File: src/rtl/au_arb_pkg.sv
// ============================================================================
// Module  : au_arb_pkg
// Brief   : Shared encodings and helpers for the arithmetic-unit arbiter.
// Revision: 1.0 - initial release
// ============================================================================
`default_nettype none

package au_arb_pkg;

   // Prefix-OR architecture selectors, shared with AU_prefix_or
   localparam int c_ARCH_SERIAL     = 0;
   localparam int c_ARCH_SKLANSKY   = 1;
   localparam int c_ARCH_BRENT_KUNG = 2;

   typedef enum logic [0:0] {
      ST_IDLE  = 1'b0,
      ST_GRANT = 1'b1
   } arb_state_t;

   function automatic int clog2(input int n);
      int r;
      r = 0;
      for (int i = 0; i < 31; i++) begin
         if ((1 << i) < n) r = i + 1;
      end
      return r;
   endfunction

endpackage

`default_nettype wire

File: src/rtl/AU_prefix_or.sv
// ============================================================================
// Module  : AU_prefix_or
// Brief   : Upward propagate-OR: y[i] = |x[i:0], with selectable network.
// Revision: 1.0 - initial release
// ============================================================================
`default_nettype none

module AU_prefix_or
   import au_arb_pkg::*;
#(
   parameter int WIDTH = 4,
   parameter int ARCH  = c_ARCH_SERIAL
) (
   input  logic [WIDTH-1:0] x,
   output logic [WIDTH-1:0] y
);

   localparam int c_LVLS = clog2(WIDTH);

   generate
      if (ARCH == c_ARCH_SKLANSKY) begin : g_sklansky
         logic [WIDTH-1:0] w_s;
         // Each level reads bits whose level bit is clear, so in-place update is safe
         always_comb begin
            w_s = x;
            for (int l = 0; l < c_LVLS; l++) begin
               for (int i = 0; i < WIDTH; i++) begin
                  if (((i >> l) & 1) == 1) begin
                     w_s[i] = w_s[i] | w_s[((i >> l) << l) - 1];
                  end
               end
            end
         end
         assign y = w_s;
      end else if (ARCH == c_ARCH_BRENT_KUNG) begin : g_brent_kung
         logic [WIDTH-1:0] w_s;
         always_comb begin
            w_s = x;
            for (int l = 0; l < c_LVLS; l++) begin
               for (int i = 0; i < WIDTH; i++) begin
                  if (((i + 1) % (1 << (l + 1))) == 0) begin
                     w_s[i] = w_s[i] | w_s[i - (1 << l)];
                  end
               end
            end
            for (int l = c_LVLS - 2; l >= 0; l--) begin
               for (int i = 0; i < WIDTH; i++) begin
                  if ((((i + 1) % (1 << (l + 1))) == (1 << l)) && (i >= (1 << (l + 1)))) begin
                     w_s[i] = w_s[i] | w_s[i - (1 << l)];
                  end
               end
            end
         end
         assign y = w_s;
      end else begin : g_serial
         logic [WIDTH-1:0] w_s;
         always_comb begin
            w_s = x;
            for (int i = 1; i < WIDTH; i++) begin
               w_s[i] = w_s[i] | w_s[i-1];
            end
         end
         assign y = w_s;
      end
   endgenerate

endmodule

`default_nettype wire

File: src/rtl/au_rr_arbiter.sv
// ============================================================================
// Module  : au_rr_arbiter
// Brief   : Round-robin arbiter with held grants and optional max-hold rotation.
// Revision: 1.0 - initial release
// ============================================================================
`default_nettype none

module au_rr_arbiter
   import au_arb_pkg::*;
#(
   parameter int WIDTH    = 4,
   parameter int ARCH     = 0,
   parameter int MAX_HOLD = 0,
   localparam int c_IDX_W = (clog2(WIDTH) > 1) ? clog2(WIDTH) : 1
) (
   input  logic               clk,
   input  logic               rst_n,
   input  logic [WIDTH-1:0]   req,
   output logic [WIDTH-1:0]   gnt,
   output logic               gnt_vld,
   output logic [c_IDX_W-1:0] gnt_idx
);

   localparam int c_CNT_W = (MAX_HOLD > 0) ? clog2(MAX_HOLD + 1) : 1;

   generate
      if ((WIDTH < 1) || (ARCH < 0) || (ARCH > 2) || (MAX_HOLD < 0)) begin : g_bad_params
         $fatal(1, "au_rr_arbiter: illegal WIDTH/ARCH/MAX_HOLD");
      end
   endgenerate

   function automatic logic [c_IDX_W-1:0] onehot_to_idx(input logic [WIDTH-1:0] oh);
      logic [c_IDX_W-1:0] idx;
      idx = '0;
      for (int i = 0; i < WIDTH; i++) begin
         if (oh[i]) idx = idx | c_IDX_W'(i);
      end
      return idx;
   endfunction

   arb_state_t         r_state, w_state_nxt;
   logic [WIDTH-1:0]   r_gnt, w_gnt_nxt;
   logic [c_IDX_W-1:0] r_ptr, w_ptr_nxt, r_idx;
   logic               r_vld;
   logic [c_CNT_W-1:0] r_cnt, w_cnt_nxt;

   logic [WIDTH-1:0]   w_sel_v, w_ptr_oh, w_mask_po, w_mask, w_cand, w_win_po, w_win;
   logic [c_IDX_W-1:0] w_win_idx;
   logic               w_held, w_others, w_at_limit, w_take;

   // While granted the pointer equals the holder, so one selector serves both states
   assign w_sel_v  = (r_state == ST_GRANT) ? (req & ~r_gnt) : req;
   assign w_ptr_oh = WIDTH'(1) << r_ptr;

   AU_prefix_or #(.WIDTH(WIDTH), .ARCH(ARCH)) u_mask_po (
      .x (w_ptr_oh),
      .y (w_mask_po)
   );

   assign w_mask = w_mask_po << 1;
   assign w_cand = ((w_sel_v & w_mask) != '0) ? (w_sel_v & w_mask) : w_sel_v;

   AU_prefix_or #(.WIDTH(WIDTH), .ARCH(ARCH)) u_win_po (
      .x (w_cand),
      .y (w_win_po)
   );

   assign w_win      = w_win_po & ~(w_win_po << 1);
   assign w_win_idx  = onehot_to_idx(w_win);
   assign w_held     = |(req & r_gnt);
   assign w_others   = |(req & ~r_gnt);
   assign w_at_limit = (MAX_HOLD > 0) && (r_cnt == c_CNT_W'(MAX_HOLD));

   always_comb begin
      w_state_nxt = r_state;
      w_gnt_nxt   = r_gnt;
      w_ptr_nxt   = r_ptr;
      w_cnt_nxt   = r_cnt;
      w_take      = 1'b0;
      case (r_state)
         ST_IDLE: begin
            if (|req) w_take = 1'b1;
         end
         ST_GRANT: begin
            if (!w_held) begin
               if (|w_win) begin
                  w_take = 1'b1;
               end else begin
                  w_state_nxt = ST_IDLE;
                  w_gnt_nxt   = '0;
                  w_cnt_nxt   = '0;
               end
            end else if (w_at_limit && w_others) begin
               w_take = 1'b1;
            end else if ((MAX_HOLD > 0) && !w_at_limit) begin
               w_cnt_nxt = r_cnt + c_CNT_W'(1);
            end
         end
         default: begin
            w_state_nxt = ST_IDLE;
            w_gnt_nxt   = '0;
            w_cnt_nxt   = '0;
         end
      endcase
      if (w_take) begin
         w_state_nxt = ST_GRANT;
         w_gnt_nxt   = w_win;
         w_ptr_nxt   = w_win_idx;
         w_cnt_nxt   = (MAX_HOLD > 0) ? c_CNT_W'(1) : '0;
      end
   end

   always_ff @(posedge clk or negedge rst_n) begin
      if (!rst_n) begin
         r_state <= ST_IDLE;
         r_gnt   <= '0;
         r_vld   <= 1'b0;
         r_idx   <= '0;
         r_ptr   <= c_IDX_W'(WIDTH - 1);
         r_cnt   <= '0;
      end else begin
         r_state <= w_state_nxt;
         r_gnt   <= w_gnt_nxt;
         r_vld   <= |w_gnt_nxt;
         r_idx   <= onehot_to_idx(w_gnt_nxt);
         r_ptr   <= w_ptr_nxt;
         r_cnt   <= w_cnt_nxt;
      end
   end

   assign gnt     = r_gnt;
   assign gnt_vld = r_vld;
   assign gnt_idx = r_idx;

endmodule

`default_nettype wire

File: config.mk
export PLATFORM = ihp-sg13g2
export DESIGN_NAME = au_rr_arbiter
export DESIGN_NICKNAME = d
export VERILOG_FILES = /design/src/rtl/au_arb_pkg.sv /design/src/rtl/AU_prefix_or.sv /design/src/rtl/au_rr_arbiter.sv
export SDC_FILE = /design/constraint.sdc
export NUM_CORES = 1
export LEC_CHECK = 0
export ABC_AREA = 1
export BUFFER_PORTS_ARGS = -buffer_cell sg13g2_buf_2
export CELL_PAD_IN_SITES_DETAIL_PLACEMENT = 1
export CELL_PAD_IN_SITES_GLOBAL_PLACEMENT = 2
export CORE_AREA = 18 18 81 84
export CTS_CLUSTER_DIAMETER = 100
export DETAILED_ROUTE_END_ITERATION = 10
export DIE_AREA = 0 0 99 102
export GPL_TIMING_DRIVEN = 1
export HOLD_SLACK_MARGIN = 0.06
export PLACE_DENSITY_LB_ADDON = 0.1
export SETUP_SLACK_MARGIN = 0.5
export SYNTH_ARGS = -nofsm -noshare
export SYNTH_HDL_FRONTEND = slang
export SYNTH_SLANG_ARGS = --single-unit
File: constraint.sdc
create_clock -name clk -period 1.3 [get_ports clk]
set_clock_uncertainty 0.2 [all_clocks]
set_input_delay 0.13 -clock clk [delete_from_list [all_inputs] [get_ports clk]]
set_output_delay 0.13 -clock clk [all_outputs]
set_load 0.02 [all_outputs]
# --- Yosys cells after proc, flatten, opt, wreduce, memory -nomap -nowiden ---
# Index checks and enable logic that the tools add are counted.
word_totals:
  register_bits: 10
  in_bits: 6
  wordCells: 42
op_classes:
  bitwise_logic: 12
  mux: 19
  n_reduce_logical: 5
  n_shift: 1
op_table:
  columns: ["op", "count"]
  rows:
  - ["$mux 4", 6]
  - ["$and 4x4->4", 4]
  - ["$reduce_or 4->1", 4]
  - ["$mux 1", 8]
  - ["$mux 2", 4]
  - ["$not 4->4", 2]
  - ["$or 1x1->1", 5]
  - ["$reduce_bool 4->1", 1]
  - ["$shl 1x2->3 const A", 1]
  - ["$pmux 1 s2", 1]
  - ["$not 1->1", 1]

# --- Longest topological paths before layout ---
# Gate-level depths: netlist of run 1.
logic_depth:
  word_depth: 18
  mapped_depth: 13

# --- Modules after synthesis ---
# A second synthesis of run 1 with hierarchy kept.
hier_totals:
  cells_unflattened: 103
  area_unflattened_um2: 1226.5
modules_own_cells:
  columns: ["module", "area_each_um2", "cells_per_inst", "instances"]
  rows:
  - ["au_rr_arbiter", 1124.9, 89, 1]
  - ["AU_prefix_or", 50.8, 7, 2]

# --- Worst setup path after synthesis of run 1 ---
# No wires, ideal clock.
synth_timing:
  kind: "reg2reg"
  startpoint: "register r_gnt[3] (netlist: gnt[3])"
  endpoint: "register r_vld (netlist: gnt_vld)"
  n_path_buf: 0
  slack_ns: -0.015
  arrival_ns: 0.996
  required_ns: 0.981
  path_stages_with_launch: 13
  cell_sequence: "dfrbpq_1 > a21oi_2 > nand2_2 > nand3_1 > nand2_2 > nor2_2 > nand3_1 > nand2_2 > nand2_2 > nand2b_2 > nand2_2 > nor2_2 > nand2_2"
synth_between:
  elab_chain_len: 16
  elab_cells_between_ends: 22
  cone_classes: "mux (9); bitwise (9); reduce/logical (4)"
synth_rtl:
  columns: ["element", "line_no", "rtl"]
  rows:
  - ["start: declaration", "au_rr_arbiter.sv:42", "logic [WIDTH-1:0] r_gnt, w_gnt_nxt;"]
  - ["start signal: assignment", "au_rr_arbiter.sv:123", "r_gnt <= w_gnt_nxt;"]
  - ["$not 4->4", null, null]
  - ["$and 4x4->4", null, null]
  - ["$mux 4", "au_rr_arbiter.sv:52", "assign w_sel_v = (r_state == ST_GRANT) ? (req & ~r_gnt) : req;"]
  - ["$and 4x4->4", "au_rr_arbiter.sv:61", "assign w_cand = ((w_sel_v & w_mask) != '0) ? (w_sel_v & w_mask) : w_sel_v;"]
  - ["$reduce_bool 4->1", "au_rr_arbiter.sv:61", null]
  - ["$mux 4", "au_rr_arbiter.sv:61", null]
  - ["$or 1x1->1 (2 in a row)", "AU_prefix_or.sv:60", "w_s[i] = w_s[i] | w_s[i-1];"]
  - ["$or 1x1->1 or $not 4->4 (tied branches)", "AU_prefix_or.sv:60, au_rr_arbiter.sv:68", null]
  - ["$and 4x4->4", "au_rr_arbiter.sv:68", "assign w_win = w_win_po & ~(w_win_po << 1);"]
  - ["$reduce_or 4->1", "au_rr_arbiter.sv:86", "if (|w_win) begin"]
  - ["$mux 1 or $mux 4 (tied branches)", "au_rr_arbiter.sv:86", null]
  - ["$mux 1 or $mux 4 (tied branches)", "au_rr_arbiter.sv:85", "if (!w_held) begin"]
  - ["$pmux 1 s2 or $mux 4 (tied branches)", "au_rr_arbiter.sv:80", "case (r_state)"]
  - ["$mux 4 (*)", "au_rr_arbiter.sv:105", "if (w_take) begin"]
  - ["net w_gnt_nxt[3]", "au_rr_arbiter.sv:42", null]
  - ["$reduce_or 4->1 (*)", "au_rr_arbiter.sv:124", "r_vld <= |w_gnt_nxt;"]
  - ["end signal: assignment", "au_rr_arbiter.sv:124", null]
  - ["end: declaration", "au_rr_arbiter.sv:44", "logic r_vld;"]
# The timed path passes the listed nets; every way through them passes the cells marked *.
# A chain may end at the register's enable or synchronous reset.

# --- Final worst setup path of run 1 ---
layout_timing:
  startpoint: "register r_state"
  endpoint: "register r_idx[1] (netlist: gnt_idx[1])"
layout_between:
  elab_chain_len: 15
  elab_cells_between_ends: 20
  cone_classes: "mux (11); bitwise (7); reduce/logical (2)"
layout_rtl:
  columns: ["element", "line_no", "rtl"]
  rows:
  - ["start: declaration", "au_rr_arbiter.sv:41", "arb_state_t r_state, w_state_nxt;"]
  - ["start signal: assignment", "au_rr_arbiter.sv:122", "r_state <= w_state_nxt;"]
  - ["$mux 4", "au_rr_arbiter.sv:52", null]
  - ["$and 4x4->4", "au_rr_arbiter.sv:61", null]
  - ["$reduce_bool 4->1", "au_rr_arbiter.sv:61", null]
  - ["$mux 4", "au_rr_arbiter.sv:61", null]
  - ["$or 1x1->1 (2 in a row)", "AU_prefix_or.sv:60", null]
  - ["$or 1x1->1 or $not 4->4 (tied branches)", "AU_prefix_or.sv:60, au_rr_arbiter.sv:68", null]
  - ["$and 4x4->4", "au_rr_arbiter.sv:68", null]
  - ["$reduce_or 4->1", "au_rr_arbiter.sv:86", null]
  - ["$mux 1 or $mux 4 (tied branches)", "au_rr_arbiter.sv:86", null]
  - ["$mux 1 or $mux 4 (tied branches)", "au_rr_arbiter.sv:85", null]
  - ["$pmux 1 s2 or $mux 4 (tied branches)", "au_rr_arbiter.sv:80", null]
  - ["$mux 4 (*)", "au_rr_arbiter.sv:105", null]
  - ["net w_gnt_nxt[2]", "au_rr_arbiter.sv:42", null]
  - ["$mux 2 (*) (2 in a row)", "au_rr_arbiter.sv:36", "if (oh[i]) idx = idx | c_IDX_W'(i);"]
  - ["end signal: assignment", "au_rr_arbiter.sv:125", "r_idx <= onehot_to_idx(w_gnt_nxt);"]
  - ["end: declaration", "au_rr_arbiter.sv:43", "logic [c_IDX_W-1:0] r_ptr, w_ptr_nxt, r_idx;"]
# Marked as above.

==> results of run 1 <==
registers in the layout, summed over array words and instances (netlist names):
name,flops
r_ptr,2
gnt,4
gnt_idx,2
gnt_vld,1
r_state,1
what timing repair did:
item | CTS | global route
endpoints found under the hold margin | 5 | 5
setup endpoints to repair | 13 | 15
setup buffers | 6 | 2
pin swaps | 6 | 6
gates resized for setup | 16 | 12
metrics by stage:
| step | total power [mW] | setup TNS (ps) | area, µm² | hold WS [ps] |
|---|---|---|---|---|
| 2_1_floorplan | 1.092 | 0 | 1061 | 27.01 |
| 3_3_place_gp | 1.395 | -298.5 | 1384 | 138.4 |
| 3_5_place_dp | 1.400 | -495.3 | 1384 | 143.2 |
| 4_1_cts | 1.737 | -389.8 | 1604 | -32.69 |
| 5_1_grt | 1.988 | -1260 | 1720 | -43.95 |
| 6_report | 1.863 | -416.4 | 1720 | -31.38 |
layout by cell type (no fill, tap or decap), types with 4 or more instances in the layout:
cell type        count
sg13g2_nand3_1       8
sg13g2_dfrbpq_1      4
sg13g2_a21oi_2       4
sg13g2_buf_8         6
sg13g2_buf_2        14
sg13g2_inv_1         6
sg13g2_nor2_2        5
sg13g2_nand2_2      12
sg13g2_nand2_1       7
sg13g2_dfrbpq_2      6
sg13g2_buf_1        30
layout make-up:
cell class | count | area (µm²)
multi-input cells | 51 | 531.6
fillers | 303 | 2290
clock buffers | 4 | 34.47
repair buffers | 49 | 587.9
inverters | 10 | 65.32
flip-flops and latches | 10 | 500.8
power by group through the flow:
stage,Clock (mW),Sequential [mW],Combinational (mW)
2_1_floorplan,0,0.716,0.376
3_3_place_gp,0,0.665,0.730
3_5_place_dp,0,0.664,0.736
4_1_cts,0.122,0.669,0.946
5_1_grt,0.137,0.688,1.16
6_report,0.118,0.677,1.07
cell families (layout without fill, tap and decap cells):
| family | Yosys count | count (layout) |
|---|---|---|
| compound gates | 9 | 9 |
| buf+inv | 10 | 63 |
| flops | 10 | 10 |
| simple gates | 42 | 42 |
worst min-delay path by stage:
stage | startpoint | to | slack, ps | cells past startpoint
floorplan | rst_n | gnt[0]$_DFF_PN0_ | 30 | 0
global placement | rst_n | gnt[1]$_DFF_PN0_ | 140 | 1
detailed placement | rst_n | gnt_idx[0]$_DFF_PN0_ | 140 | 1
CTS | rst_n | gnt[1]$_DFF_PN0_ | -30 | 1
global route | rst_n | gnt_idx[0]$_DFF_PN0_ | -40 | 1
finish | rst_n | gnt[1]$_DFF_PN0_ | -30 | 1
layer usage:
metal,up-vias,part of all wire
Metal1,341,-
Metal2,273,0.62
Metal3,4,0.38
Metal4,0,0.0053
Metal5,-,0
==> flow_summary.html, run 1 <==
<table>
<tr><th>Metric</th><th>Value</th></tr>
<tr><th colspan="2">Setup path</th></tr>
<tr><td>Startpoint type of the worst setup path</td><td>register</td></tr>
<tr><td>Worst Path Required</td><td>between 1000 and 1500 ps</td></tr>
<tr><td>Endpoint type of the worst setup path</td><td>register</td></tr>
<tr><td>Largest stage delay on the critical path</td><td>roughly 210 ps</td></tr>
<tr><td>Worst flop-to-flop path endpoint</td><td>gnt_idx[1]$_DFF_PN0_</td></tr>
<tr><td>Sequence of cells on the critical path</td><td>a21oi_2 &gt; nand2_2 &gt; nand3_1 &gt; nand2_2 &gt; nor2_2 &gt; nand3_1 &gt; nand2_2 &gt; nand2_2 &gt; nand2_2 &gt; nand2_2 &gt; or2_1</td></tr>
<tr><td>Combined buffer and inverter count along the critical path</td><td>0</td></tr>
<tr><td>Cells on worst reg2reg path</td><td>11</td></tr>
<tr><td>Crit-path slowest cell</td><td>sg13g2_dfrbpq_2</td></tr>
<tr><td>Worst-path fanout max</td><td>5</td></tr>
<tr><td>Reg2Reg Setup Slack</td><td>-80 ps</td></tr>
<tr><td>Dominant delay contributor by cell family on the critical path</td><td>simple AND/OR/NAND/NOR gates</td></tr>
<tr><td>Setup CP Type</td><td>register to register</td></tr>
<tr><td>Start point of the critical path</td><td>r_state$_DFF_PN0_</td></tr>
<tr><td>WP depth</td><td>11</td></tr>
<tr><td>Most common cell type on the critical path</td><td>sg13g2_nand2_2</td></tr>
<tr><td>End of the critical path</td><td>gnt_idx[1]$_DFF_PN0_</td></tr>
<tr><td>Signal arrival time at the worst endpoint</td><td>1230 ps</td></tr>
<tr><td>Startpoint of the worst-slack reg-to-reg timing path</td><td>r_state$_DFF_PN0_</td></tr>
<tr><th colspan="2">Timing</th></tr>
<tr><td>Final-layout worst hold slack</td><td>-31.38 ps</td></tr>
<tr><td>Fin worst setup slack</td><td>-79.03 ps</td></tr>
<tr><td>Transition time of the tightest slew-check pin</td><td>around 170 ps</td></tr>
<tr><td>Hold violation count in the final report</td><td>5</td></tr>
<tr><td>Fin crit period</td><td>~1400 ps</td></tr>
<tr><td>Part of the cycle the worst path needs</td><td>1.061</td></tr>
<tr><td>Total setup violations reported at the end of the flow</td><td>7</td></tr>
<tr><td>Slew margin rel.</td><td>0.9319</td></tr>
<tr><td>Fin. max-slew vios</td><td>0</td></tr>
<tr><td>Upper clock frequency limit</td><td>around 730 MHz</td></tr>
<tr><td>Pins over their fanout limit</td><td>0</td></tr>
<tr><td>RSZ-0062 raised after global routing</td><td>yes</td></tr>
<tr><th colspan="2">Detailed routing</th></tr>
<tr><td>DRC violations left</td><td>0</td></tr>
<tr><td>Post-detailed-route via-to-cell ratio</td><td>between 4 and 5</td></tr>
<tr><td>Detail Route Metal3 WL</td><td>around 900 µm</td></tr>
<tr><td>Violation count after the first detailed-route iteration</td><td>30</td></tr>
<tr><td>Count of nets left with antenna violations after detail routing</td><td>0</td></tr>
<tr><td>Total Metal4 wirelength after detailed routing</td><td>roughly 13 µm</td></tr>
<tr><td>Detailed-router iteration count before antenna repair</td><td>4</td></tr>
<tr><td>Metal2 wire length</td><td>1.504 mm</td></tr>
<tr><td>Total wirelength of the detailed-routed design</td><td>around 2.4 mm</td></tr>
<tr><td>Routed length per instance</td><td>~20 µm</td></tr>
<tr><td>Vias</td><td>618</td></tr>
<tr><th colspan="2">Floorplanning</th></tr>
<tr><td>Starting density of the core</td><td>0.2620</td></tr>
<tr><td>Die footprint</td><td>roughly 0.01 mm²</td></tr>
<tr><td>Width of the die</td><td>99 µm</td></tr>
<tr><td>Y dimension of the die</td><td>102 µm</td></tr>
<tr><td>Number of rows created at floorplan</td><td>17</td></tr>
<tr><td>Num ports</td><td>13</td></tr>
<tr><td>Tap cells</td><td>0</td></tr>
<tr><td>Area of the core region</td><td>roughly 0.004 mm²</td></tr>
<tr><th colspan="2">Placement</th></tr>
<tr><td>Total of buffers placed on input and output ports</td><td>12</td></tr>
<tr><td>Pre-CTS worst setup slack</td><td>-106.3 ps</td></tr>
<tr><td>Placer's final routability congestion estimate</td><td>0.4556</td></tr>
<tr><td>Placed cell count</td><td>between 100 and 150</td></tr>
<tr><td>Detailed placer's ending HPWL</td><td>~2 mm</td></tr>
<tr><th colspan="2">Clock network</th></tr>
<tr><td>Insertion delay of the later-clocked pin in the worst-skew pair</td><td>~160 ps</td></tr>
<tr><td>CTS Buffer Depth</td><td>2</td></tr>
<tr><td>Clock slew seen by the registers of the worst setup and hold paths</td><td>roughly 60 ps</td></tr>
<tr><td>Clock tree from TritonCTS</td><td>built</td></tr>
<tr><td>CTS sink count</td><td>10</td></tr>
<tr><td>H-tree lvl count</td><td>1</td></tr>
<tr><td>CTS Buf Count</td><td>3</td></tr>
<tr><td>Master cell of the clock root buffer</td><td>sg13g2_buf_2</td></tr>
<tr><th colspan="2">Min path</th></tr>
<tr><td>Hold Crit Class</td><td>primary input to asynchronous set/reset pin</td></tr>
<tr><th colspan="2">Job</th></tr>
<tr><td>Max_cap viols</td><td>0</td></tr>
<tr><th colspan="2">Logic synthesis</th></tr>
<tr><td>Synthesized area divided by synthesized cell count</td><td>approximately 15 µm²</td></tr>
<tr><td>Most common cell in the netlist</td><td>sg13g2_nand2_1</td></tr>
<tr><td>Leading cell types by count after synthesis</td><td>11 x sg13g2_nand2_1, 10 x sg13g2_dfrbpq_1, 8 x sg13g2_inv_1, 8 x sg13g2_nand2_2, 8 x sg13g2_nand3_1</td></tr>
<tr><td>Seq cells post-synth</td><td>10</td></tr>
<tr><td>Dominant combinational cell family by area after synthesis</td><td>simple AND/OR/NAND/NOR gates</td></tr>
<tr><td>Number of warning messages in the yosys log</td><td>1</td></tr>
<tr><td>Cell Area, Synth</td><td>roughly 0.0011 mm²</td></tr>
<tr><td>Xor and xnor area share after synthesis</td><td>0</td></tr>
<tr><td>Commonest register cell after synthesis</td><td>sg13g2_dfrbpq_1</td></tr>
<tr><td>Top post-synthesis cells by area</td><td>sg13g2_dfrbpq_1 47%, sg13g2_nand2_2 8.3%, sg13g2_nand2_1 7.6%</td></tr>
<tr><td>Post-synthesis mux area share</td><td>0</td></tr>
<tr><td>Post-synthesis sequential area ratio</td><td>0.4663</td></tr>
<tr><td>Post-synthesis cell count</td><td>between 70 and 80</td></tr>
<tr><td>Yosys cell types</td><td>20</td></tr>
<tr><td>Area share of and/or/nand/nor cells after synthesis</td><td>0.3817</td></tr>
<tr><td>Proportion of netlist area held by the largest area contributor</td><td>0.4663</td></tr>
<tr><td>Yosys top cell by area</td><td>sg13g2_dfrbpq_1</td></tr>
<tr><td>Compound-cell area share of the yosys netlist</td><td>0.09326</td></tr>
<tr><td>Post-synthesis net count</td><td>between 70 and 80</td></tr>
<tr><th colspan="2">Cells and area</th></tr>
<tr><td>Number of nets at the end of the flow</td><td>approximately 130</td></tr>
<tr><td>Diodes inserted</td><td>0</td></tr>
<tr><td>Layout cell share with drive strength beyond 1</td><td>0.4677</td></tr>
<tr><td>Post-route insts no fill</td><td>roughly 120</td></tr>
<tr><td>Post-Route Utilization</td><td>0.4290</td></tr>
<tr><td>Synthesis-to-finish area growth</td><td>63.73%</td></tr>
<tr><th colspan="2">Pwr</th></tr>
<tr><td>Power density of the placed cells</td><td>1083 mW/mm²</td></tr>
<tr><td>IR drop worst, VDD</td><td>approximately 10 mV</td></tr>
<tr><td>Static leakage power</td><td>~140 nW</td></tr>
<tr><td>Switching component of the power</td><td>0.5826 mW</td></tr>
<tr><td>Relative contribution of combinational cells to total power</td><td>0.573</td></tr>
<tr><td>Total internal power</td><td>~1.3 mW</td></tr>
<tr><td>Switching fraction of total power</td><td>0.3128</td></tr>
<tr><td>Share of power burned in the clock network</td><td>0.063</td></tr>
<tr><td>Register share of total power</td><td>0.364</td></tr>
<tr><th colspan="2">GRT</th></tr>
<tr><td>Remaining global-route overflow</td><td>0</td></tr>
<tr><td>Wire length of the first global-routing pass</td><td>between 4 and 5 mm</td></tr>
<tr><td>Metal4 GRT Util</td><td>0</td></tr>
<tr><td>Pin count of the biggest net entering global routing</td><td>7</td></tr>
<tr><td>Metal3 Resource Use GR</td><td>0.04794</td></tr>
<tr><td>Antenna violations before repair</td><td>0</td></tr>
<tr><td>Number of global-route vias before repair</td><td>just under 700</td></tr>
<tr><td>GR Metal2 Demand/Resource</td><td>0.1034</td></tr>
<tr><td>Total global-route track usage</td><td>0.03640</td></tr>
<tr><td>Most Used Layer, Global Route</td><td>Metal2</td></tr>
<tr><th colspan="2">Run status</th></tr>
<tr><td>Violated checks</td><td>hold timing, setup timing</td></tr>
<tr><td>Status</td><td>complete, but fails checks</td></tr>
</table>
(Power assumes the default switching activity.)
==> run 2, diff against run 1 <==
--- a/config.mk
+++ b/config.mk
@@ -16,7 +16,7 @@
 export GPL_TIMING_DRIVEN = 1
 export HOLD_SLACK_MARGIN = 0.06
 export PLACE_DENSITY_LB_ADDON = 0.1
-export SETUP_SLACK_MARGIN = 0.5
+export SETUP_SLACK_MARGIN = 0.15
 export SYNTH_ARGS = -nofsm -noshare
 export SYNTH_HDL_FRONTEND = slang
 export SYNTH_SLANG_ARGS = --single-unit
==> run 2 against run 1 <==
Compared with the run above:
- the run ends with setup timing unresolved
- via count is the same
- design area down 11%
- worst hold slack improved by 210 ps
- non-clock buffer count is 1 higher
- routed wire length decreased by 2.1%
- critical endpoint unchanged
==> flow_summary.html, run 2 (synthesized netlist as in run 1, its figures left out) <==
<table>
<tr><th>Metric</th><th>Value</th></tr>
<tr><th colspan="2">Setup path</th></tr>
<tr><td>Reg2Reg Setup Slack</td><td>-80 ps</td></tr>
<tr><td>Dominant delay contributor by cell family on the critical path</td><td>simple AND/OR/NAND/NOR gates</td></tr>
<tr><td>Crit-path slowest cell</td><td>sg13g2_dfrbpq_2</td></tr>
<tr><td>Startpoint type of the worst setup path</td><td>register</td></tr>
<tr><td>Signal arrival time at the worst endpoint</td><td>around 1200 ps</td></tr>
<tr><td>Worst Path Required</td><td>between 1000 and 1500 ps</td></tr>
<tr><td>Worst-path fanout max</td><td>5</td></tr>
<tr><td>Setup CP Type</td><td>register to register</td></tr>
<tr><td>Largest stage delay on the critical path</td><td>210 ps</td></tr>
<tr><td>Endpoint type of the worst setup path</td><td>register</td></tr>
<tr><td>Most common cell type on the critical path</td><td>sg13g2_nand2_2</td></tr>
<tr><td>Combined buffer and inverter count along the critical path</td><td>0</td></tr>
<tr><td>Sequence of cells on the critical path</td><td>a21oi_2 &gt; nand2_2 &gt; nand3_1 &gt; nand2_2 &gt; nor2_2 &gt; nand3_1 &gt; nand2_2 &gt; nand2_2 &gt; nand2_2 &gt; nand2_2 &gt; or2_1</td></tr>
<tr><th colspan="2">Timing</th></tr>
<tr><td>Pins over their fanout limit</td><td>0</td></tr>
<tr><td>Fin crit period</td><td>about 1400 ps</td></tr>
<tr><td>Fin. max-slew vios</td><td>0</td></tr>
<tr><td>Transition time of the tightest slew-check pin</td><td>between 150 and 200 ps</td></tr>
<tr><td>Hold violation count in the final report</td><td>0</td></tr>
<tr><td>Total negative setup slack</td><td>-399.3 ps</td></tr>
<tr><td>Slew margin rel.</td><td>0.9323</td></tr>
<tr><td>Part of the cycle the worst path needs</td><td>1.061</td></tr>
<tr><td>Fin worst setup slack</td><td>-78.95 ps</td></tr>
<tr><td>RSZ-0062 raised after global routing</td><td>yes</td></tr>
<tr><td>Total setup violations reported at the end of the flow</td><td>7</td></tr>
<tr><td>Upper clock frequency limit</td><td>roughly 730 MHz</td></tr>
<tr><th colspan="2">Floorplanning</th></tr>
<tr><td>Number of rows created at floorplan</td><td>17</td></tr>
<tr><td>Y dimension of the die</td><td>between 100 and 150 µm</td></tr>
<tr><td>Num ports</td><td>13</td></tr>
<tr><td>Width of the die</td><td>99 µm</td></tr>
<tr><td>Tap cells</td><td>0</td></tr>
<tr><td>Die footprint</td><td>0.01010 mm²</td></tr>
<tr><td>Area of the core region</td><td>about 0.0040 mm²</td></tr>
<tr><td>Starting density of the core</td><td>0.2620</td></tr>
<tr><th colspan="2">Pwr</th></tr>
<tr><td>Register share of total power</td><td>0.420</td></tr>
<tr><td>Relative contribution of combinational cells to total power</td><td>0.507</td></tr>
<tr><td>Static leakage power</td><td>about 150 nW</td></tr>
<tr><td>Switching fraction of total power</td><td>0.3418</td></tr>
<tr><td>Power density of the placed cells</td><td>1023 mW/mm²</td></tr>
<tr><td>IR drop worst, VDD</td><td>8.176 mV</td></tr>
<tr><td>Total internal power</td><td>1.036 mW</td></tr>
<tr><td>Share of power burned in the clock network</td><td>0.073</td></tr>
<tr><td>Switching component of the power</td><td>about 0.54 mW</td></tr>
<tr><th colspan="2">Run status</th></tr>
<tr><td>Violated checks</td><td>setup timing</td></tr>
<tr><td>Status</td><td>complete, but fails checks</td></tr>
<tr><th colspan="2">Placement</th></tr>
<tr><td>Total of buffers placed on input and output ports</td><td>12</td></tr>
<tr><td>Pre-CTS worst setup slack</td><td>-106.3 ps</td></tr>
<tr><td>Placer's final routability congestion estimate</td><td>0.4556</td></tr>
<tr><td>Placed standard-cell area</td><td>around 0.0014 mm²</td></tr>
<tr><td>Detailed placer's ending HPWL</td><td>about 2 mm</td></tr>
<tr><th colspan="2">Clock network</th></tr>
<tr><td>H-tree lvl count</td><td>1</td></tr>
<tr><td>Clock slew seen by the registers of the worst setup and hold paths</td><td>roughly 60 ps</td></tr>
<tr><td>CTS Buf Count</td><td>3</td></tr>
<tr><td>CTS sink count</td><td>10</td></tr>
<tr><td>Clock tree from TritonCTS</td><td>built</td></tr>
<tr><td>Insertion delay of the later-clocked pin in the worst-skew pair</td><td>160 ps</td></tr>
<tr><td>Master cell of the clock root buffer</td><td>sg13g2_buf_2</td></tr>
<tr><td>CTS Buffer Depth</td><td>2</td></tr>
<tr><th colspan="2">Detailed routing</th></tr>
<tr><td>Detailed-router iteration count before antenna repair</td><td>4</td></tr>
<tr><td>Post-detailed-route via-to-cell ratio</td><td>roughly 4.9</td></tr>
<tr><td>Count of nets left with antenna violations after detail routing</td><td>0</td></tr>
<tr><td>Vias</td><td>618</td></tr>
<tr><td>Violation count after the first detailed-route iteration</td><td>24</td></tr>
<tr><td>DRC violations left</td><td>0</td></tr>
<tr><td>Total wirelength of the detailed-routed design</td><td>around 2.4 mm</td></tr>
<tr><td>Routed length per instance</td><td>19.12 µm</td></tr>
<tr><th colspan="2">GRT</th></tr>
<tr><td>Wire length of the first global-routing pass</td><td>a little over 4 mm</td></tr>
<tr><td>Pin count of the biggest net entering global routing</td><td>7</td></tr>
<tr><td>Number of global-route vias before repair</td><td>about 700</td></tr>
<tr><td>Antenna violations before repair</td><td>0</td></tr>
<tr><td>Total global-route track usage</td><td>0.03640</td></tr>
<tr><td>Remaining global-route overflow</td><td>0</td></tr>
<tr><th colspan="2">Cells and area</th></tr>
<tr><td>Number of flip-flops in the largest register</td><td>4</td></tr>
<tr><td>Synthesis-to-finish area growth</td><td>46.46%</td></tr>
<tr><td>Most common cell after layout, fill and taps aside</td><td>sg13g2_buf_1</td></tr>
<tr><td>Summed area of non-filler cells in the final layout</td><td>between 0.0015 and 0.002 mm²</td></tr>
<tr><td>Number of nets at the end of the flow</td><td>roughly 130</td></tr>
<tr><td>Fill cell total of the finished layout</td><td>310</td></tr>
<tr><td>Layout cell share with drive strength beyond 1</td><td>0.4160</td></tr>
<tr><td>Leading cell types in the layout, fill and taps excluded</td><td>34 x sg13g2_buf_1, 18 x sg13g2_buf_2, 12 x sg13g2_nand2_2, 8 x sg13g2_nand3_1, 7 x sg13g2_nand2_1</td></tr>
<tr><td>Diodes inserted</td><td>0</td></tr>
<tr><td>Post-Route Utilization</td><td>0.3837</td></tr>
<tr><th colspan="2">Min path</th></tr>
<tr><td>Hold Crit Class</td><td>register to register</td></tr>
<tr><th colspan="2">Job</th></tr>
<tr><td>Max_cap viols</td><td>0</td></tr>
</table>
==> run 2: repair_timing <==
action / 4_1_cts / 5_1_grt
endpoints found under the hold margin: 5 / 0
pin swaps: 6 / 6
setup endpoints to repair: 9 / 9
setup buffers: 6 / 1
hold buffers: 2 / 0
gates resized for setup: 7 / 3
==> run 2: layout make-up <==
cell class                 instances  area, µm²  area share
clock buffer                       4      34.47     0.02241
sequential                        10      499.0      0.3243
timing repair buffer              50      408.2      0.2653
multi-input combinational         51      531.6      0.3455
inverter                          10      65.32     0.04245
==> run 2: power by group through the flow <==
stage | clock [mW] | combinational [mW] | sequential, mW
floorplan | 0 | 0.376 | 0.716
global placement | 0 | 0.730 | 0.665
detailed placement | 0 | 0.736 | 0.664
CTS | 0.122 | 0.788 | 0.662
global route | 0.135 | 0.895 | 0.672
finish | 0.115 | 0.798 | 0.661
==> run 2: final timing paths <==
path | cells past startpoint | startpoint | endpoint
worst min-delay path | 3 | r_ptr[1]$_DFFE_PN1P_ | r_ptr[1]$_DFFE_PN1P_
min in group asynchronous | 2 | rst_n | gnt[1]$_DFF_PN0_
max in group asynchronous | 3 | rst_n | gnt_idx[1]$_DFF_PN0_
worst max-delay path | 11 | r_state$_DFF_PN0_ | gnt_idx[1]$_DFF_PN0_
worst min register to register | 3 | r_ptr[1]$_DFFE_PN1P_ | r_ptr[1]$_DFFE_PN1P_
worst max register to register | 11 | r_state$_DFF_PN0_ | gnt_idx[1]$_DFF_PN0_
==> run 2: worst min-delay path: stages (launching register included) <==
cell	delay, ps
sg13g2_dfrbpq_2	210
sg13g2_inv_2	30
sg13g2_buf_1	60
sg13g2_a21oi_1	50
==> run 2: per-layer routing <==
metal / part of all wire / global-route usage / vias to the layer above / wire length (µm)
Metal5: 0 / 0 / - / 0
Metal4: 0.013 / 0 / 0 / 30
Metal3: 0.39 / 0.04868 / 5 / 923
Metal2: 0.60 / 0.1025 / 270 / 1436
Metal1: - / - / 343 / -
==> run 2: metrics by stage <==
step / std cells / total power, mW / hold slack [ps]
finish: 125 / 1.575 / 181.9
detailed placement: 112 / 1.400 / 143.2
global placement: 112 / 1.395 / 138.4
floorplan: 71 / 1.092 / 27.01
global route: 125 / 1.701 / 214.5
CTS: 124 / 1.572 / 188.0
==> run 3, diff against run 2 <==
--- a/config.mk
+++ b/config.mk
@@ -17,6 +17,7 @@
 export HOLD_SLACK_MARGIN = 0.06
 export PLACE_DENSITY_LB_ADDON = 0.1
 export SETUP_SLACK_MARGIN = 0.15
+export SKIP_LAST_GASP = 1
 export SYNTH_ARGS = -nofsm -noshare
 export SYNTH_HDL_FRONTEND = slang
 export SYNTH_SLANG_ARGS = --single-unit
==> run 3 against run 2 <==
Compared with the run above:
- the flow still finishes with violations (setup timing)
- cell count unchanged
- sequential power about the same
- fmax is 0.21% higher
- worst hold slack did not move
- die area unchanged
- register-to-register slack hardly changed
- clock power is essentially flat
- global-route usage unchanged
- combinational power is 0.6% lower
- critical path type unchanged
- critical endpoint unchanged
==> flow_summary.html, run 3 (synthesized netlist as in run 1, its figures left out) <==
<table>
<tr><th>Metric</th><th>Value</th></tr>
<tr><th colspan="2">Run status</th></tr>
<tr><td>Status</td><td>complete, but fails checks</td></tr>
<tr><td>Violated checks</td><td>setup timing</td></tr>
<tr><th colspan="2">Cells and area</th></tr>
<tr><td>Post-route insts no fill</td><td>about 130</td></tr>
<tr><td>Layout cell share with drive strength beyond 1</td><td>0.4080</td></tr>
<tr><td>Post-Route Utilization</td><td>0.3819</td></tr>
<tr><td>Number of nets at the end of the flow</td><td>about 130</td></tr>
<tr><td>Summed area of non-filler cells in the final layout</td><td>between 0.0015 and 0.002 mm²</td></tr>
<tr><td>Number of flip-flops in the largest register</td><td>4</td></tr>
<tr><td>Leading cell types in the layout, fill and taps excluded</td><td>34 x sg13g2_buf_1, 18 x sg13g2_buf_2, 12 x sg13g2_nand2_2, 8 x sg13g2_nand3_1, 7 x sg13g2_nand2_1</td></tr>
<tr><td>Most common cell after layout, fill and taps aside</td><td>sg13g2_buf_1</td></tr>
<tr><td>Fill cell total of the finished layout</td><td>approximately 310</td></tr>
<tr><td>Diodes inserted</td><td>0</td></tr>
<tr><td>Synthesis-to-finish area growth</td><td>45.77%</td></tr>
<tr><th colspan="2">Clock network</th></tr>
<tr><td>H-tree lvl count</td><td>1</td></tr>
<tr><td>CTS Buffer Depth</td><td>2</td></tr>
<tr><td>CTS sink count</td><td>10</td></tr>
<tr><td>Master cell of the clock root buffer</td><td>sg13g2_buf_2</td></tr>
<tr><td>CTS Buf Count</td><td>3</td></tr>
<tr><td>Insertion delay of the later-clocked pin in the worst-skew pair</td><td>around 160 ps</td></tr>
<tr><td>Clock tree from TritonCTS</td><td>built</td></tr>
<tr><td>Clock slew seen by the registers of the worst setup and hold paths</td><td>60 ps</td></tr>
<tr><th colspan="2">Floorplanning</th></tr>
<tr><td>Starting density of the core</td><td>0.2620</td></tr>
<tr><td>Area of the core region</td><td>roughly 0.0040 mm²</td></tr>
<tr><td>Y dimension of the die</td><td>~100 µm</td></tr>
<tr><td>Tap cells</td><td>0</td></tr>
<tr><td>Number of rows created at floorplan</td><td>17</td></tr>
<tr><td>Width of the die</td><td>99 µm</td></tr>
<tr><td>Die footprint</td><td>around 0.010 mm²</td></tr>
<tr><td>Num ports</td><td>13</td></tr>
<tr><th colspan="2">Placement</th></tr>
<tr><td>Total of buffers placed on input and output ports</td><td>12</td></tr>
<tr><td>Detailed placer's ending HPWL</td><td>1.997 mm</td></tr>
<tr><td>Placer's final routability congestion estimate</td><td>between 0.4 and 0.5</td></tr>
<tr><td>Placed cell count</td><td>about 110</td></tr>
<tr><td>Placed standard-cell area</td><td>0.001384 mm²</td></tr>
<tr><th colspan="2">Setup path</th></tr>
<tr><td>Reg2Reg Setup Slack</td><td>-80 ps</td></tr>
<tr><td>Endpoint type of the worst setup path</td><td>register</td></tr>
<tr><td>Setup CP Type</td><td>register to register</td></tr>
<tr><td>Startpoint of the worst-slack reg-to-reg timing path</td><td>r_state$_DFF_PN0_</td></tr>
<tr><td>Cells on worst reg2reg path</td><td>11</td></tr>
<tr><td>Signal arrival time at the worst endpoint</td><td>1220 ps</td></tr>
<tr><td>Startpoint type of the worst setup path</td><td>register</td></tr>
<tr><td>Worst-path fanout max</td><td>5</td></tr>
<tr><td>Worst flop-to-flop path endpoint</td><td>gnt_idx[1]$_DFF_PN0_</td></tr>
<tr><td>Worst Path Required</td><td>approximately 1200 ps</td></tr>
<tr><th colspan="2">Pwr</th></tr>
<tr><td>Switching component of the power</td><td>0.5348 mW</td></tr>
<tr><td>Total internal power</td><td>between 1 and 1.5 mW</td></tr>
<tr><td>Power density of the placed cells</td><td>between 1000 and 1500 mW/mm²</td></tr>
<tr><td>IR drop worst, VDD</td><td>around 8 mV</td></tr>
<tr><td>Switching fraction of total power</td><td>0.3408</td></tr>
<tr><td>Relative contribution of combinational cells to total power</td><td>0.505</td></tr>
<tr><td>Static leakage power</td><td>~150 nW</td></tr>
<tr><td>Share of power burned in the clock network</td><td>0.074</td></tr>
<tr><td>Register share of total power</td><td>0.421</td></tr>
<tr><th colspan="2">Job</th></tr>
<tr><td>Max_cap viols</td><td>0</td></tr>
<tr><th colspan="2">Detailed routing</th></tr>
<tr><td>DRC violations left</td><td>0</td></tr>
<tr><td>Detailed-router iteration count before antenna repair</td><td>4</td></tr>
<tr><td>Routed length per instance</td><td>19.14 µm</td></tr>
<tr><td>Post-detailed-route via-to-cell ratio</td><td>between 4 and 5</td></tr>
<tr><td>Count of nets left with antenna violations after detail routing</td><td>0</td></tr>
<tr><td>Vias</td><td>620</td></tr>
<tr><td>Violation count after the first detailed-route iteration</td><td>26</td></tr>
<tr><td>Total wirelength of the detailed-routed design</td><td>approximately 2.4 mm</td></tr>
<tr><th colspan="2">Min path</th></tr>
<tr><td>Worst Hold Depth</td><td>3</td></tr>
<tr><td>Hold Crit Class</td><td>register to register</td></tr>
<tr><td>WHS Endpoint</td><td>r_ptr[1]$_DFFE_PN1P_</td></tr>
<tr><td>Hold Startpoint</td><td>r_ptr[1]$_DFFE_PN1P_</td></tr>
<tr><th colspan="2">GRT</th></tr>
<tr><td>Wire length of the first global-routing pass</td><td>a little over 4 mm</td></tr>
<tr><td>Remaining global-route overflow</td><td>0</td></tr>
<tr><td>Pin count of the biggest net entering global routing</td><td>7</td></tr>
<tr><td>Total global-route track usage</td><td>0.03640</td></tr>
<tr><td>Number of global-route vias before repair</td><td>698</td></tr>
<tr><td>Antenna violations before repair</td><td>0</td></tr>
<tr><th colspan="2">Timing</th></tr>
<tr><td>Fin crit period</td><td>1376 ps</td></tr>
<tr><td>Final-layout worst hold slack</td><td>about 180 ps</td></tr>
<tr><td>Slew margin rel.</td><td>0.9323</td></tr>
<tr><td>Fin worst setup slack</td><td>-76.05 ps</td></tr>
<tr><td>Transition time of the tightest slew-check pin</td><td>between 150 and 200 ps</td></tr>
<tr><td>RSZ-0062 raised after global routing</td><td>yes</td></tr>
<tr><td>Hold violation count in the final report</td><td>0</td></tr>
<tr><td>Total setup violations reported at the end of the flow</td><td>7</td></tr>
<tr><td>Pins over their fanout limit</td><td>0</td></tr>
<tr><td>Fin. max-slew vios</td><td>0</td></tr>
<tr><td>Upper clock frequency limit</td><td>around 730 MHz</td></tr>
<tr><td>Part of the cycle the worst path needs</td><td>1.058</td></tr>
</table>
## run 3: cell types whose count changed in the layout (fill, tap and decap cells not counted)
cell	change
sg13g2_nor3_2	-1
sg13g2_nor3_1	+1
## run 3: area by class of cell
cell class	count	area (µm²)	share of cell area
Clock buffer	4	34.47	0.02251
Inverter	10	65.32	0.04265
Multi-Input combinational cell	51	524.4	0.3424
Sequential cell	10	499.0	0.3258
Timing Repair Buffer	50	408.2	0.2666
## run 3: per-layer routing
metal   vias up  track usage  wire length (µm)
Metal1      343            -                 -
Metal2      272       0.1025              1436
Metal3        5      0.04868               925
Metal4        0            0                30
Metal5        -            0                 0
## run 3: timing repair
action                                  in CTS  in global routing
pin swaps                                    6                  6
setup buffers                                6                  1
hold endpoints to repair                     5                  0
gates resized for setup                      7                  2
hold buffers                                 2                  0
endpoints found under the setup margin       9                  9
cloned                                       0                  0
## run 3: power by group through the flow
stage	logic (mW)	clock network (mW)	registers, mW
final	0.793	0.115	0.661
after global routing	0.889	0.135	0.672
after CTS	0.788	0.122	0.662
after detailed placement	0.736	0	0.664
after global placement	0.730	0	0.665
after floorplan	0.376	0	0.716
## run 3: worst max-delay path by stage
stage                      start                    to  cells after the start
2_1_floorplan   gnt[3]$_DFF_PN0_     gnt_vld$_DFF_PN0_                     12
3_3_place_gp   r_state$_DFF_PN0_     gnt_vld$_DFF_PN0_                     12
3_5_place_dp              req[3]  r_ptr[1]$_DFFE_PN1P_                     14
4_1_cts        r_state$_DFF_PN0_     gnt_vld$_DFF_PN0_                     12
5_1_grt        r_state$_DFF_PN0_  r_ptr[1]$_DFFE_PN1P_                     12
6_report       r_state$_DFF_PN0_  gnt_idx[1]$_DFF_PN0_                     11
## run 3: critical path, stage by stage (launching register included)
cell and delay (ps):
sg13g2_dfrbpq_2 210, sg13g2_a21oi_2 90, sg13g2_nand2_2 70, sg13g2_nand3_1 70, sg13g2_nand2_2 60, sg13g2_nor2_2 60, sg13g2_nand3_1 100, sg13g2_nand2_2 50
sg13g2_nand2_2 100, sg13g2_nand2_2 70, sg13g2_nand2_2 70, sg13g2_or2_1 110
## run 3: metrics by stage
stage / setup WS [ps] / TNS, ps / power (mW)
2_1_floorplan: 29.72 / 0 / 1.092
3_3_place_gp: -90.55 / -298.5 / 1.395
4_1_cts: -73.78 / -389.1 / 1.572
5_1_grt: -181.4 / -1278 / 1.696
3_5_place_dp: -106.3 / -495.3 / 1.400
6_report: -76.05 / -404.9 / 1.569
